<file path="src/rtl/conv_pkg.sv">
`default_nettype none
// ============================================================================
// Module   : conv_pkg
// Brief    : Shared constants and width helpers for the KxK convolution MAC.
// Revision : 1.0 - initial release
// ============================================================================
package conv_pkg;

   localparam logic MODE_CLIP = 1'b0;
   localparam logic MODE_ABS  = 1'b1;

   // Ceiling log2; returns 0 for values <= 1.
   function automatic int clog2(input int value);
      int r;
      int v;
      r = 0;
      v = value - 1;
      while (v > 0) begin
         r = r + 1;
         v = v >> 1;
      end
      return r;
   endfunction

   // Signed product width of a zero-extended pixel times a signed coefficient.
   function automatic int prod_width(input int dw, input int cw);
      return dw + cw + 1;
   endfunction

   // Accumulator width large enough that summing every tap cannot overflow.
   function automatic int acc_width(input int dw, input int cw, input int taps);
      return prod_width(dw, cw) + clog2(taps);
   endfunction

   // Identity kernel: centre tap is 1, all other taps are 0.
   function automatic int identity_coef(input int tap, input int taps);
      return (tap == taps / 2) ? 1 : 0;
   endfunction

endpackage
`default_nettype wire

</file>
<file path="src/rtl/conv_coef_bank.sv">
`default_nettype none
// ============================================================================
// Module   : conv_coef_bank
// Brief    : Shadow/active register banks for coefficients, shift and mode.
//            Writes land in the shadow bank; commit copies shadow to active.
// Revision : 1.0 - initial release
// ============================================================================
module conv_coef_bank
   import conv_pkg::*;
#(
   parameter int NTAPS       = 9,
   parameter int COEF_WIDTH  = 8,
   parameter int SHIFT_WIDTH = 4,
   parameter int ADDR_WIDTH  = 4
) (
   input  logic                        clk,
   input  logic                        rst_n,
   input  logic                        coef_wr_en,
   input  logic [ADDR_WIDTH-1:0]       coef_addr,
   input  logic [COEF_WIDTH-1:0]       coef_wdata,
   input  logic [SHIFT_WIDTH-1:0]      cfg_shift,
   input  logic                        cfg_mode,
   input  logic                        cfg_wr_en,
   input  logic                        cfg_commit,
   output logic [NTAPS*COEF_WIDTH-1:0] act_coefs,
   output logic [SHIFT_WIDTH-1:0]      act_shift,
   output logic                        act_mode
);

   logic [COEF_WIDTH-1:0]  shd_coef_q [NTAPS];
   logic [COEF_WIDTH-1:0]  shd_coef_d [NTAPS];
   logic [COEF_WIDTH-1:0]  act_coef_q [NTAPS];
   logic [COEF_WIDTH-1:0]  act_coef_d [NTAPS];
   logic [SHIFT_WIDTH-1:0] shd_shift_q, shd_shift_d, act_shift_q, act_shift_d;
   logic                   shd_mode_q, shd_mode_d, act_mode_q, act_mode_d;

   // Commit copies the pre-write shadow contents; writes to out-of-range taps match nothing.
   always_comb begin
      shd_shift_d = shd_shift_q;
      shd_mode_d  = shd_mode_q;
      act_shift_d = act_shift_q;
      act_mode_d  = act_mode_q;
      if (cfg_commit) begin
         act_shift_d = shd_shift_q;
         act_mode_d  = shd_mode_q;
      end
      if (cfg_wr_en) begin
         shd_shift_d = cfg_shift;
         shd_mode_d  = cfg_mode;
      end
      for (int t = 0; t < NTAPS; t++) begin
         shd_coef_d[t] = shd_coef_q[t];
         act_coef_d[t] = act_coef_q[t];
         if (cfg_commit) begin
            act_coef_d[t] = shd_coef_q[t];
         end
         if (coef_wr_en && (int'(coef_addr) == t)) begin
            shd_coef_d[t] = coef_wdata;
         end
      end
   end

   // Both banks reset to the identity kernel with shift 0 and clip mode.
   always_ff @(posedge clk or negedge rst_n) begin
      if (!rst_n) begin
         shd_shift_q <= '0;
         shd_mode_q  <= MODE_CLIP;
         act_shift_q <= '0;
         act_mode_q  <= MODE_CLIP;
         for (int t = 0; t < NTAPS; t++) begin
            shd_coef_q[t] <= COEF_WIDTH'(identity_coef(t, NTAPS));
            act_coef_q[t] <= COEF_WIDTH'(identity_coef(t, NTAPS));
         end
      end else begin
         shd_shift_q <= shd_shift_d;
         shd_mode_q  <= shd_mode_d;
         act_shift_q <= act_shift_d;
         act_mode_q  <= act_mode_d;
         for (int t = 0; t < NTAPS; t++) begin
            shd_coef_q[t] <= shd_coef_d[t];
            act_coef_q[t] <= act_coef_d[t];
         end
      end
   end

   // Flatten with tap 0 in the MSBs to match the window ordering.
   for (genvar t = 0; t < NTAPS; t++) begin : g_flat
      assign act_coefs[(NTAPS-1-t)*COEF_WIDTH +: COEF_WIDTH] = act_coef_q[t];
   end

   assign act_shift = act_shift_q;
   assign act_mode  = act_mode_q;

endmodule
`default_nettype wire

</file>
<file path="src/rtl/conv_mac_pipe.sv">
`default_nettype none
// ============================================================================
// Module   : conv_mac_pipe
// Brief    : Three-stage pipelined KxK convolution MAC with programmable signed
//            coefficients, rounding shift, clip/abs modes and saturation.
// Revision : 1.0 - initial release
// ============================================================================
module conv_mac_pipe
   import conv_pkg::*;
#(
   parameter int DATA_WIDTH  = 8,
   parameter int KERNEL_SIZE = 3,
   parameter int COEF_WIDTH  = 8,
   parameter int SHIFT_WIDTH = 4
) (
   input  logic                                             clk,
   input  logic                                             rst_n,
   input  logic                                             in_valid,
   output logic                                             in_ready,
   input  logic [DATA_WIDTH*KERNEL_SIZE*KERNEL_SIZE-1:0]    data_in,
   input  logic                                             coef_wr_en,
   input  logic [clog2(KERNEL_SIZE*KERNEL_SIZE)-1:0]        coef_addr,
   input  logic [COEF_WIDTH-1:0]                            coef_wdata,
   input  logic [SHIFT_WIDTH-1:0]                           cfg_shift,
   input  logic                                             cfg_mode,
   input  logic                                             cfg_wr_en,
   input  logic                                             cfg_commit,
   output logic                                             out_valid,
   input  logic                                             out_ready,
   output logic [DATA_WIDTH-1:0]                            mac_out,
   output logic                                             out_sat
);

   localparam int NTAPS      = KERNEL_SIZE * KERNEL_SIZE;
   localparam int ADDR_WIDTH = clog2(NTAPS);
   localparam int PROD_W     = prod_width(DATA_WIDTH, COEF_WIDTH);
   localparam int ACC_W      = acc_width(DATA_WIDTH, COEF_WIDTH, NTAPS);
   localparam logic signed [ACC_W:0] c_one = {{ACC_W{1'b0}}, 1'b1};
   localparam logic signed [ACC_W:0] c_max = {{(ACC_W+1-DATA_WIDTH){1'b0}}, {DATA_WIDTH{1'b1}}};

   logic [NTAPS*COEF_WIDTH-1:0] act_coefs;
   logic [SHIFT_WIDTH-1:0]      act_shift;
   logic                        act_mode;

   conv_coef_bank #(
      .NTAPS       (NTAPS),
      .COEF_WIDTH  (COEF_WIDTH),
      .SHIFT_WIDTH (SHIFT_WIDTH),
      .ADDR_WIDTH  (ADDR_WIDTH)
   ) u_bank (
      .clk        (clk),
      .rst_n      (rst_n),
      .coef_wr_en (coef_wr_en),
      .coef_addr  (coef_addr),
      .coef_wdata (coef_wdata),
      .cfg_shift  (cfg_shift),
      .cfg_mode   (cfg_mode),
      .cfg_wr_en  (cfg_wr_en),
      .cfg_commit (cfg_commit),
      .act_coefs  (act_coefs),
      .act_shift  (act_shift),
      .act_mode   (act_mode)
   );

   logic                     en;
   logic signed [PROD_W-1:0] pix_ext  [NTAPS];
   logic signed [PROD_W-1:0] coef_ext [NTAPS];

   logic                     v1_q, v1_d, v2_q, v2_d;
   logic signed [PROD_W-1:0] prod1_q [NTAPS];
   logic signed [PROD_W-1:0] prod1_d [NTAPS];
   logic [SHIFT_WIDTH-1:0]   shift1_q, shift1_d, shift2_q, shift2_d;
   logic                     mode1_q, mode1_d, mode2_q, mode2_d;
   logic signed [ACC_W-1:0]  sum2_q, sum2_d;
   logic                     out_valid_q, out_valid_d, out_sat_q, out_sat_d;
   logic [DATA_WIDTH-1:0]    mac_out_q, mac_out_d;
   logic signed [ACC_W:0]    rnd_sum, res;

   // A single global enable freezes every stage while the output is back-pressured.
   assign en       = !out_valid_q || out_ready;
   assign in_ready = en;

   for (genvar t = 0; t < NTAPS; t++) begin : g_tap
      assign pix_ext[t]  = {{(PROD_W-DATA_WIDTH){1'b0}}, data_in[(NTAPS-1-t)*DATA_WIDTH +: DATA_WIDTH]};
      assign coef_ext[t] = {{(PROD_W-COEF_WIDTH){act_coefs[(NTAPS-1-t)*COEF_WIDTH + COEF_WIDTH-1]}},
                            act_coefs[(NTAPS-1-t)*COEF_WIDTH +: COEF_WIDTH]};
   end

   // Stage 1: per-tap products with the active bank; shift/mode travel with the window.
   always_comb begin
      v1_d     = v1_q;
      shift1_d = shift1_q;
      mode1_d  = mode1_q;
      for (int t = 0; t < NTAPS; t++) begin
         prod1_d[t] = prod1_q[t];
      end
      if (en) begin
         v1_d     = in_valid;
         shift1_d = act_shift;
         mode1_d  = act_mode;
         for (int t = 0; t < NTAPS; t++) begin
            prod1_d[t] = pix_ext[t] * coef_ext[t];
         end
      end
   end

   // Stage 2: signed sum of all products, sign-extended to the accumulator width.
   always_comb begin
      v2_d     = v2_q;
      shift2_d = shift2_q;
      mode2_d  = mode2_q;
      sum2_d   = sum2_q;
      if (en) begin
         v2_d     = v1_q;
         shift2_d = shift1_q;
         mode2_d  = mode1_q;
         sum2_d   = '0;
         for (int t = 0; t < NTAPS; t++) begin
            sum2_d = sum2_d + {{(ACC_W-PROD_W){prod1_q[t][PROD_W-1]}}, prod1_q[t]};
         end
      end
   end

   // Stage 3: round-half-up arithmetic shift, optional absolute value, then saturate.
   always_comb begin
      rnd_sum = {sum2_q[ACC_W-1], sum2_q};
      if (shift2_q != '0) begin
         rnd_sum = rnd_sum + (c_one << (shift2_q - SHIFT_WIDTH'(1)));
      end
      res = rnd_sum >>> shift2_q;
      if ((mode2_q == MODE_ABS) && (res < 0)) begin
         res = -res;
      end
      out_valid_d = out_valid_q;
      mac_out_d   = mac_out_q;
      out_sat_d   = out_sat_q;
      if (en) begin
         out_valid_d = v2_q;
         if (res < 0) begin
            mac_out_d = '0;
            out_sat_d = 1'b1;
         end else if (res > c_max) begin
            mac_out_d = {DATA_WIDTH{1'b1}};
            out_sat_d = 1'b1;
         end else begin
            mac_out_d = res[DATA_WIDTH-1:0];
            out_sat_d = 1'b0;
         end
      end
   end

   // Pipeline registers; reset discards all in-flight windows.
   always_ff @(posedge clk or negedge rst_n) begin
      if (!rst_n) begin
         v1_q        <= 1'b0;
         v2_q        <= 1'b0;
         shift1_q    <= '0;
         shift2_q    <= '0;
         mode1_q     <= MODE_CLIP;
         mode2_q     <= MODE_CLIP;
         sum2_q      <= '0;
         out_valid_q <= 1'b0;
         mac_out_q   <= '0;
         out_sat_q   <= 1'b0;
         for (int t = 0; t < NTAPS; t++) begin
            prod1_q[t] <= '0;
         end
      end else begin
         v1_q        <= v1_d;
         v2_q        <= v2_d;
         shift1_q    <= shift1_d;
         shift2_q    <= shift2_d;
         mode1_q     <= mode1_d;
         mode2_q     <= mode2_d;
         sum2_q      <= sum2_d;
         out_valid_q <= out_valid_d;
         mac_out_q   <= mac_out_d;
         out_sat_q   <= out_sat_d;
         for (int t = 0; t < NTAPS; t++) begin
            prod1_q[t] <= prod1_d[t];
         end
      end
   end

   assign out_valid = out_valid_q;
   assign mac_out   = mac_out_q;
   assign out_sat   = out_sat_q;

endmodule
`default_nettype wire

</file>
<file path="config.mk">
export PLATFORM = asap7
export DESIGN_NAME = conv_mac_pipe
export DESIGN_NICKNAME = d
export VERILOG_FILES = /design/src/rtl/conv_pkg.sv /design/src/rtl/conv_coef_bank.sv /design/src/rtl/conv_mac_pipe.sv
export SDC_FILE = /design/constraint.sdc
export NUM_CORES = 2
export LEC_CHECK = 0
export ABC_AREA = 1
export BUFFER_PORTS_ARGS = -buffer_cell BUFx2_ASAP7_75t_R
export CAP_MARGIN = 10
export CORE_ASPECT_RATIO = 2
export CORE_MARGIN = 0.75
export CORE_UTILIZATION = 25
export CORNER = BC
export DETAILED_ROUTE_END_ITERATION = 7
export PLACE_DENSITY_LB_ADDON = 0.25
export SYNTH_ARGS = -nofsm -noshare
export SYNTH_HDL_FRONTEND = slang
export SYNTH_SLANG_ARGS = --single-unit
</file>
<file path="constraint.sdc">
# times in ps, capacitances in fF
create_clock -name clk -period 970 [get_ports clk]
set_input_delay 145.5 -clock clk [delete_from_list [all_inputs] [get_ports clk]]
set_output_delay 145.5 -clock clk [all_outputs]
set_load 2 [all_outputs]
</file>
# Yosys cells after proc, flatten, opt, wreduce, memory -nomap -nowiden
# Cells that the tools add are included.
# W data, S select, Z words.
# totals
word_cells	94
inputBits	96
output_inout_bits	11
register_bits	350
# classes
eq_ne	8
n_reduce_logical	14
addsub	11
muxes	6
multipliers	9
magnitude_cmp	3
shifts	2
# ops
op	n
$mul A9 B8 Y17	9
$add A21 B21 Y21	4
$lt A22 B1 Y1 const B	2
$mux W22	2
$add A21 B22 Y22	1
$gt A22 B9 Y1 const B	1
$neg A22 Y22	1
$shl A1 B4 Y22 const A	1
$sshr A22 B4 Y22	1
$add A20 B17 Y21	1
$add A19 B17 Y20	1
$eq A4 B4 Y1 const B	5
$add A18 B17 Y19	1
$add A17 B17 Y18	1
$mux W8	2
$logic_and A1 B1 Y1	10
$eq A4 B3 Y1 const B	2
$eq A4 B2 Y1 const B	1
$logic_not A4 Y1	1
$reduce_bool A4 Y1	1
$sub A4 B1 Y4 const B	1
$mux W1	2
$logic_not A1 Y1	1
$logic_or A1 B1 Y1	1

# Depth between registers and ports, before layout
# depth
word_depth	11
mapped_depth	32
ltp_nobuf	32

# Cells and area by module
# A second synthesis with hierarchy kept.
# hier_totals
cells_unflattened	4823
hier_area_um2	582.500
# modules_own_cells
module	cells_each	instances	area_each_um2	seq_area_each_um2
conv_mac_pipe	4068	1	468.076	71.646
conv_coef_bank	755	1	114.424	58.378

# Least setup slack after synthesis
# Ideal clock, no wire load.
# synth_path
path_kind	in2reg
from	input data_in[58]
to	register prod1_q[132] in the netlist's numbering
arrival_time_ps	628.3
path_buffers	1
cell_stages	24
slack_ps	326.3
setup_time_ps	15.4
required_time_ps	954.6
path_cell_list	BUFx2 INVx1 NOR2x1 XOR2x2 AO32x1 FAx1 INVx1 FAx1 INVx1 FAx1 INVx1 FAx1 FAx1 INVx1 FAx1 FAx1 INVx1 FAx1 INVx1 AO21x1 MAJx2 FAx1 AO21x1 OAI21x1
# synth_between
elab_chain_cells	1
# synth_lines
item	line_no	source
start, declared	conv_mac_pipe.sv:20	input logic [DATA_WIDTH*KERNEL_SIZE*KERNEL_SIZE-1:0] data_in,
$mul A9 B8 Y17	conv_mac_pipe.sv:102	prod1_d[t] = pix_ext[t] * coef_ext[t];
end signal, assigned by index	conv_mac_pipe.sv:180	prod1_q[t] <= prod1_d[t];
end, declared	conv_mac_pipe.sv:70	logic signed [PROD_W-1:0] prod1_q [NTAPS];
# Every way passes these cells.
# A chain may end at the register's enable or synchronous reset.

# Worst setup path in the final report
# layout_path
from	register shift2_q[2]
to	register mac_out_q[1] (netlist: mac_out[1])
# layout_between
elab_chain_cells	11
word_cells_on_any_way	14
cone_classes	add/sub: 3; order compare: 3; shift: 2; mux: 4; reduce/logical: 2
# layout_lines
item	line_no	source
start, declared	conv_mac_pipe.sv:72	logic [SHIFT_WIDTH-1:0] shift1_q, shift1_d, shift2_q, shift2_d;
start signal, assigned	conv_mac_pipe.sv:172	shift2_q <= shift2_d;
$sub A4 B1 Y4	conv_mac_pipe.sv:128	rnd_sum = rnd_sum + (c_one << (shift2_q - SHIFT_WIDTH'(1)));
$shl A1 B4 Y22	conv_mac_pipe.sv:128	
$add A21 B22 Y22	conv_mac_pipe.sv:128	
$mux W22	conv_mac_pipe.sv:127	if (shift2_q != '0) begin
$sshr A22 B4 Y22 (*)	conv_mac_pipe.sv:130	res = rnd_sum >>> shift2_q;
$lt A22 B1 Y1	conv_mac_pipe.sv:131	if ((mode2_q == MODE_ABS) && (res < 0)) begin
$logic_and A1 B1 Y1	conv_mac_pipe.sv:131	
$mux W22 (*)	conv_mac_pipe.sv:131	
$gt A22 B9 Y1	conv_mac_pipe.sv:142	end else if (res > c_max) begin
$mux W8	conv_mac_pipe.sv:142	
$mux W8 (*)	conv_mac_pipe.sv:139	if (res < 0) begin
end signal, assigned	conv_mac_pipe.sv:177	mac_out_q <= mac_out_d;
end, declared	conv_mac_pipe.sv:76	logic [DATA_WIDTH-1:0] mac_out_q, mac_out_d;
# Mark *: on every way between the ends. The rest lies on a longest branch, timed or not.

==> results.md <==
* Max capacitance violation total at 0
* Reg2reg end: mac_out[1]$_DFFE_PN0P_
* RSZ-0062 raised after global routing: no
* Worst Path Required at slightly above 1000 ps
* Total of warnings raised by yosys at 1
* Hold Buf Count CTS at 0
* Sequential cell area at 130.4 um^2
* DR WL M3 at 10.27 mm
* Antenna viol nets, final at 0
* Layout fillers at approximately 11000
* Critical Path Source Type: flop
* Residual DRC at 0
* Clk sinks at around 340
* Yosys top cell area share at 23.06%
* Hold endpoint: prod1_q[65]$_DFFE_PN0P_
* Worst-path fanout max at 35
* Reg-to-reg slack, setup at about 270 ps
* Final Core Density at a little over a quarter
* Post-Syn Area at between 500 and 600 um^2
* Cell variety after synth at 44
* Register area share after synthesis at 23.06%
* Max_slew headroom at under 10%
* Hold depth at 1
* Die footprint at 0.002415 mm^2
* Synth Instances at 4723
* Final Non-Filler Cells at between 5000 and 6000
* H-tree lvl count at 1
* CTS tree: done
* Via density at ~6.5
* Min Tclk post-route at ~700 ps
* Setup crit end kind: flop
* R2r startpoint: shift2_q[2]$_DFFE_PN0P_
* Hold path start: prod1_q[65]$_DFFE_PN0P_
* Gpl congestion at just under 0.6
* Clock Latency Late Sink at 70 ps
* GRT Total Usage at between 7 and 8%
* Top FF cell, synth: DFFASRHQNx1
* Vias in the first global route at 36180
* Placed cell count at 5635
* Syn-to-layout area delta at 7.065%
* Drt total wl at 15.42 mm
* Post-CTS Setup Bufs at 0
* Global-route wire length before repair at ~23 mm
* Final setup violating endpoints at 0
* Worst-Margin Slew at just over 300 ps
* Max Fclk at about 1400 MHz
* Status: completed
* IO buf count at 106
* HPWL Detailed at 13.27 mm
* Antenna cells at 0
* M2 WL at roughly 4.2 mm
* FF+latch count, synth at 344
* Clk root buf: BUFx16f
* Critical path class: flop to flop
* Starting Density at about a quarter
* FP Rows at around 250
* Die Ht at 68.76 um
* Worst R2R Path Depth at 27
* Cts repair resizes at 0
* Final Cycle Share at between 70% and 80%
* Final hold violations at 0
* Setup Skew at 8.276 ps
* Post-synth top area cell: DFFASRHQNx1
* Fin nets at around 5600
* Async SR Flop Fraction at 100.0%
* Setup TNS after final layout at 0 ps
* M4 routed WL at ~510 um
* Max clock buf depth at 3
* Avg Inst Size Synth at around 0.12 um^2
* Drt initial violations at 830
* Crit path DAT at 747 ps
* Ports at ~110
* Slew Limit Fails at 0
* Via count at about 37000
* Grt ovf at 0
* Largest cells by area after synthesis: DFFASRHQNx1 23%, FAx1 17%, NOR2x1 13%
* Footprint of the multi-input gates at ~370 um^2
* DRT Pass-1 Iters at 4
* Largest net degree at the start of global routing at between 100 and 150
* Clk slew on worst S/H paths at between 10 and 15 ps
* Die W at 35.13 um
* Core outline area at between 0.002 and 0.0025 mm^2
* Worst hold path type: flop to flop
* Avg WL per Cell at around 2.7 um
* CTS Buf Count at 21
* Share of layout cells above drive strength 1 at between 10% and 20%
-- cell type report --
| class | count | share of cell area (%) |
|---|---|---|
| Inverter | 1080 | 7.880 |
| Tap cell | 621 | 2.991 |
| Multi-Input combinational cell | 3123 | 61.62 |
| Clock buffer | 25 | 1.578 |
| Tie cell | 344 | 2.485 |
| Clock inverter | 11 | 0.3035 |
| Timing Repair Buffer | 123 | 1.599 |
| Sequential cell | 344 | 21.54 |
-- cells in the final DEF (no fill, tap or decap), drive strengths merged --
master / n
INV: 1088
NOR2: 822
FA: 470
NAND2: 375
DFFASRHQN: 344
TIEHI: 344
AO21: 324
XOR2: 269
OAI21: 180
BUF: 148
AND2: 143
OA21: 136
AOI21: 130
AND3: 64
XNOR2: 39
AO32: 39
NAND3: 28
OAI22: 25
NOR3: 23
MAJ: 12
AO221: 11
OR2: 8
AOI22: 6
OA211: 6
AO22: 5
AOI211: 3
CKINVDC: 3
OR4: 2
OR3: 1
OA22: 1
AND4: 1
-- sequential cells by signal, summed over array words and instances (netlist names) --
signal              cells
mac_out                 8
v2_q                    1
mode2_q                 1
v1_q                    1
u_bank.shd_shift_q      4
u_bank.act_coefs       72
u_bank.shd_mode_q       1
u_bank.shd_coef_q      72
u_bank.act_mode         1
out_valid               1
mode1_q                 1
shift2_q                4
prod1_q               147
out_sat                 1
shift1_q                4
u_bank.act_shift        4
sum2_q                 21
-- through the flow --
step                      setup WS (ps)  hold WS (ps)  area (um^2)
after floorplan                   326.3         36.87        580.4
after global placement            288.3         38.21        594.0
after detailed placement          287.1         39.02        594.0
after CTS                         283.0         39.32        605.4
after global routing              240.1         40.64        605.4
final                             274.2         38.74        605.4
-- logic make-up (layout without fill, tap and decap cells) --
kind of cell / count (synthesis) / count (layout) / share of synthesized area [%]
AO/OA/AOI/OAI: 866 / 866 / 16.11
XOR/XNOR: 308 / 308 / 8.739
adder cells (fa/ha/maj): 482 / 482 / 17.25
buffers and inverters: 1255 / 1239 / 10.96
flip-flops: 344 / 344 / 23.06
other: 1 / 344 / 0.007736
AND/OR/NAND/NOR: 1467 / 1467 / 23.87
-- synth_stat cells (2+ instances only) --
master and instances:
AO32x1 39, OR2x2 8, NAND3x2 5, BUFx3 6, OA21x2 136, DFFASRHQNx1 344
NAND2x1 352, INVx1 1062, NAND3x1 23, OR4x1 2, INVx3 2, NOR3x1 22
AOI21x1 130, OAI22x1 25, AO21x1 324, AO22x1 5, OA211x2 6, AO221x1 11
BUFx6f 7, BUFx2 153, AND3x1 64, XNOR2x2 39, AOI211x1 3, NOR2x1 809
MAJx2 12, BUFx5 4, FAx1 470, AND2x2 143, NOR2x2 13, BUFx12f 4
XOR2x2 268, OAI21x1 180, NAND2x2 23, INVx2 14, AOI22x1 6
-- worst max-delay path by stage --
stage	start	endpoint	cells past startpoint
CTS	shift2_q[2]$_DFFE_PN0P_	mac_out[1]$_DFFE_PN0P_	26
floorplan	data_in[58]	prod1_q[132]$_DFFE_PN0P_	24
detailed placement	shift2_q[2]$_DFFE_PN0P_	mac_out[1]$_DFFE_PN0P_	26
finish	shift2_q[2]$_DFFE_PN0P_	mac_out[1]$_DFFE_PN0P_	27
global placement	data_in[33]	prod1_q[82]$_DFFE_PN0P_	27
global route	shift2_q[2]$_DFFE_PN0P_	mac_out[1]$_DFFE_PN0P_	27
-- per-layer routing --
metal	part of all wire [%]	global-route usage (%)
M7	0	0
M6	0	0
M5	2.8	1.526
M4	3.3	0.8030
M3	67	21.73
M2	27	12.34
-- critical path, cell delays in order (launching register included) --
cell and delay (ps):
DFFASRHQNx1 110, INVx3 77, NAND3x1 54, XOR2x2 39, NOR2x2 12, AOI21x1 15
OAI21x1 17, NAND2x1 17, AOI21x1 28, NAND2x2 18, AOI21x1 16, INVx2 14
AOI21x1 11, OAI21x1 14, NAND2x1 14, NAND2x1 11, NAND2x1 24, NAND2x1 18
NOR2x1 14, NOR2x1 14, INVx1 13, NAND3x1 14, NAND2x1 12, NAND2x2 10
NOR2x2 10, NAND2x2 23, NOR3x1 17, OAI21x1 11
Power is left out: the tool's default activity adds up to more than one toggle a clock period on the data nets, which glitch-free logic cannot reach.
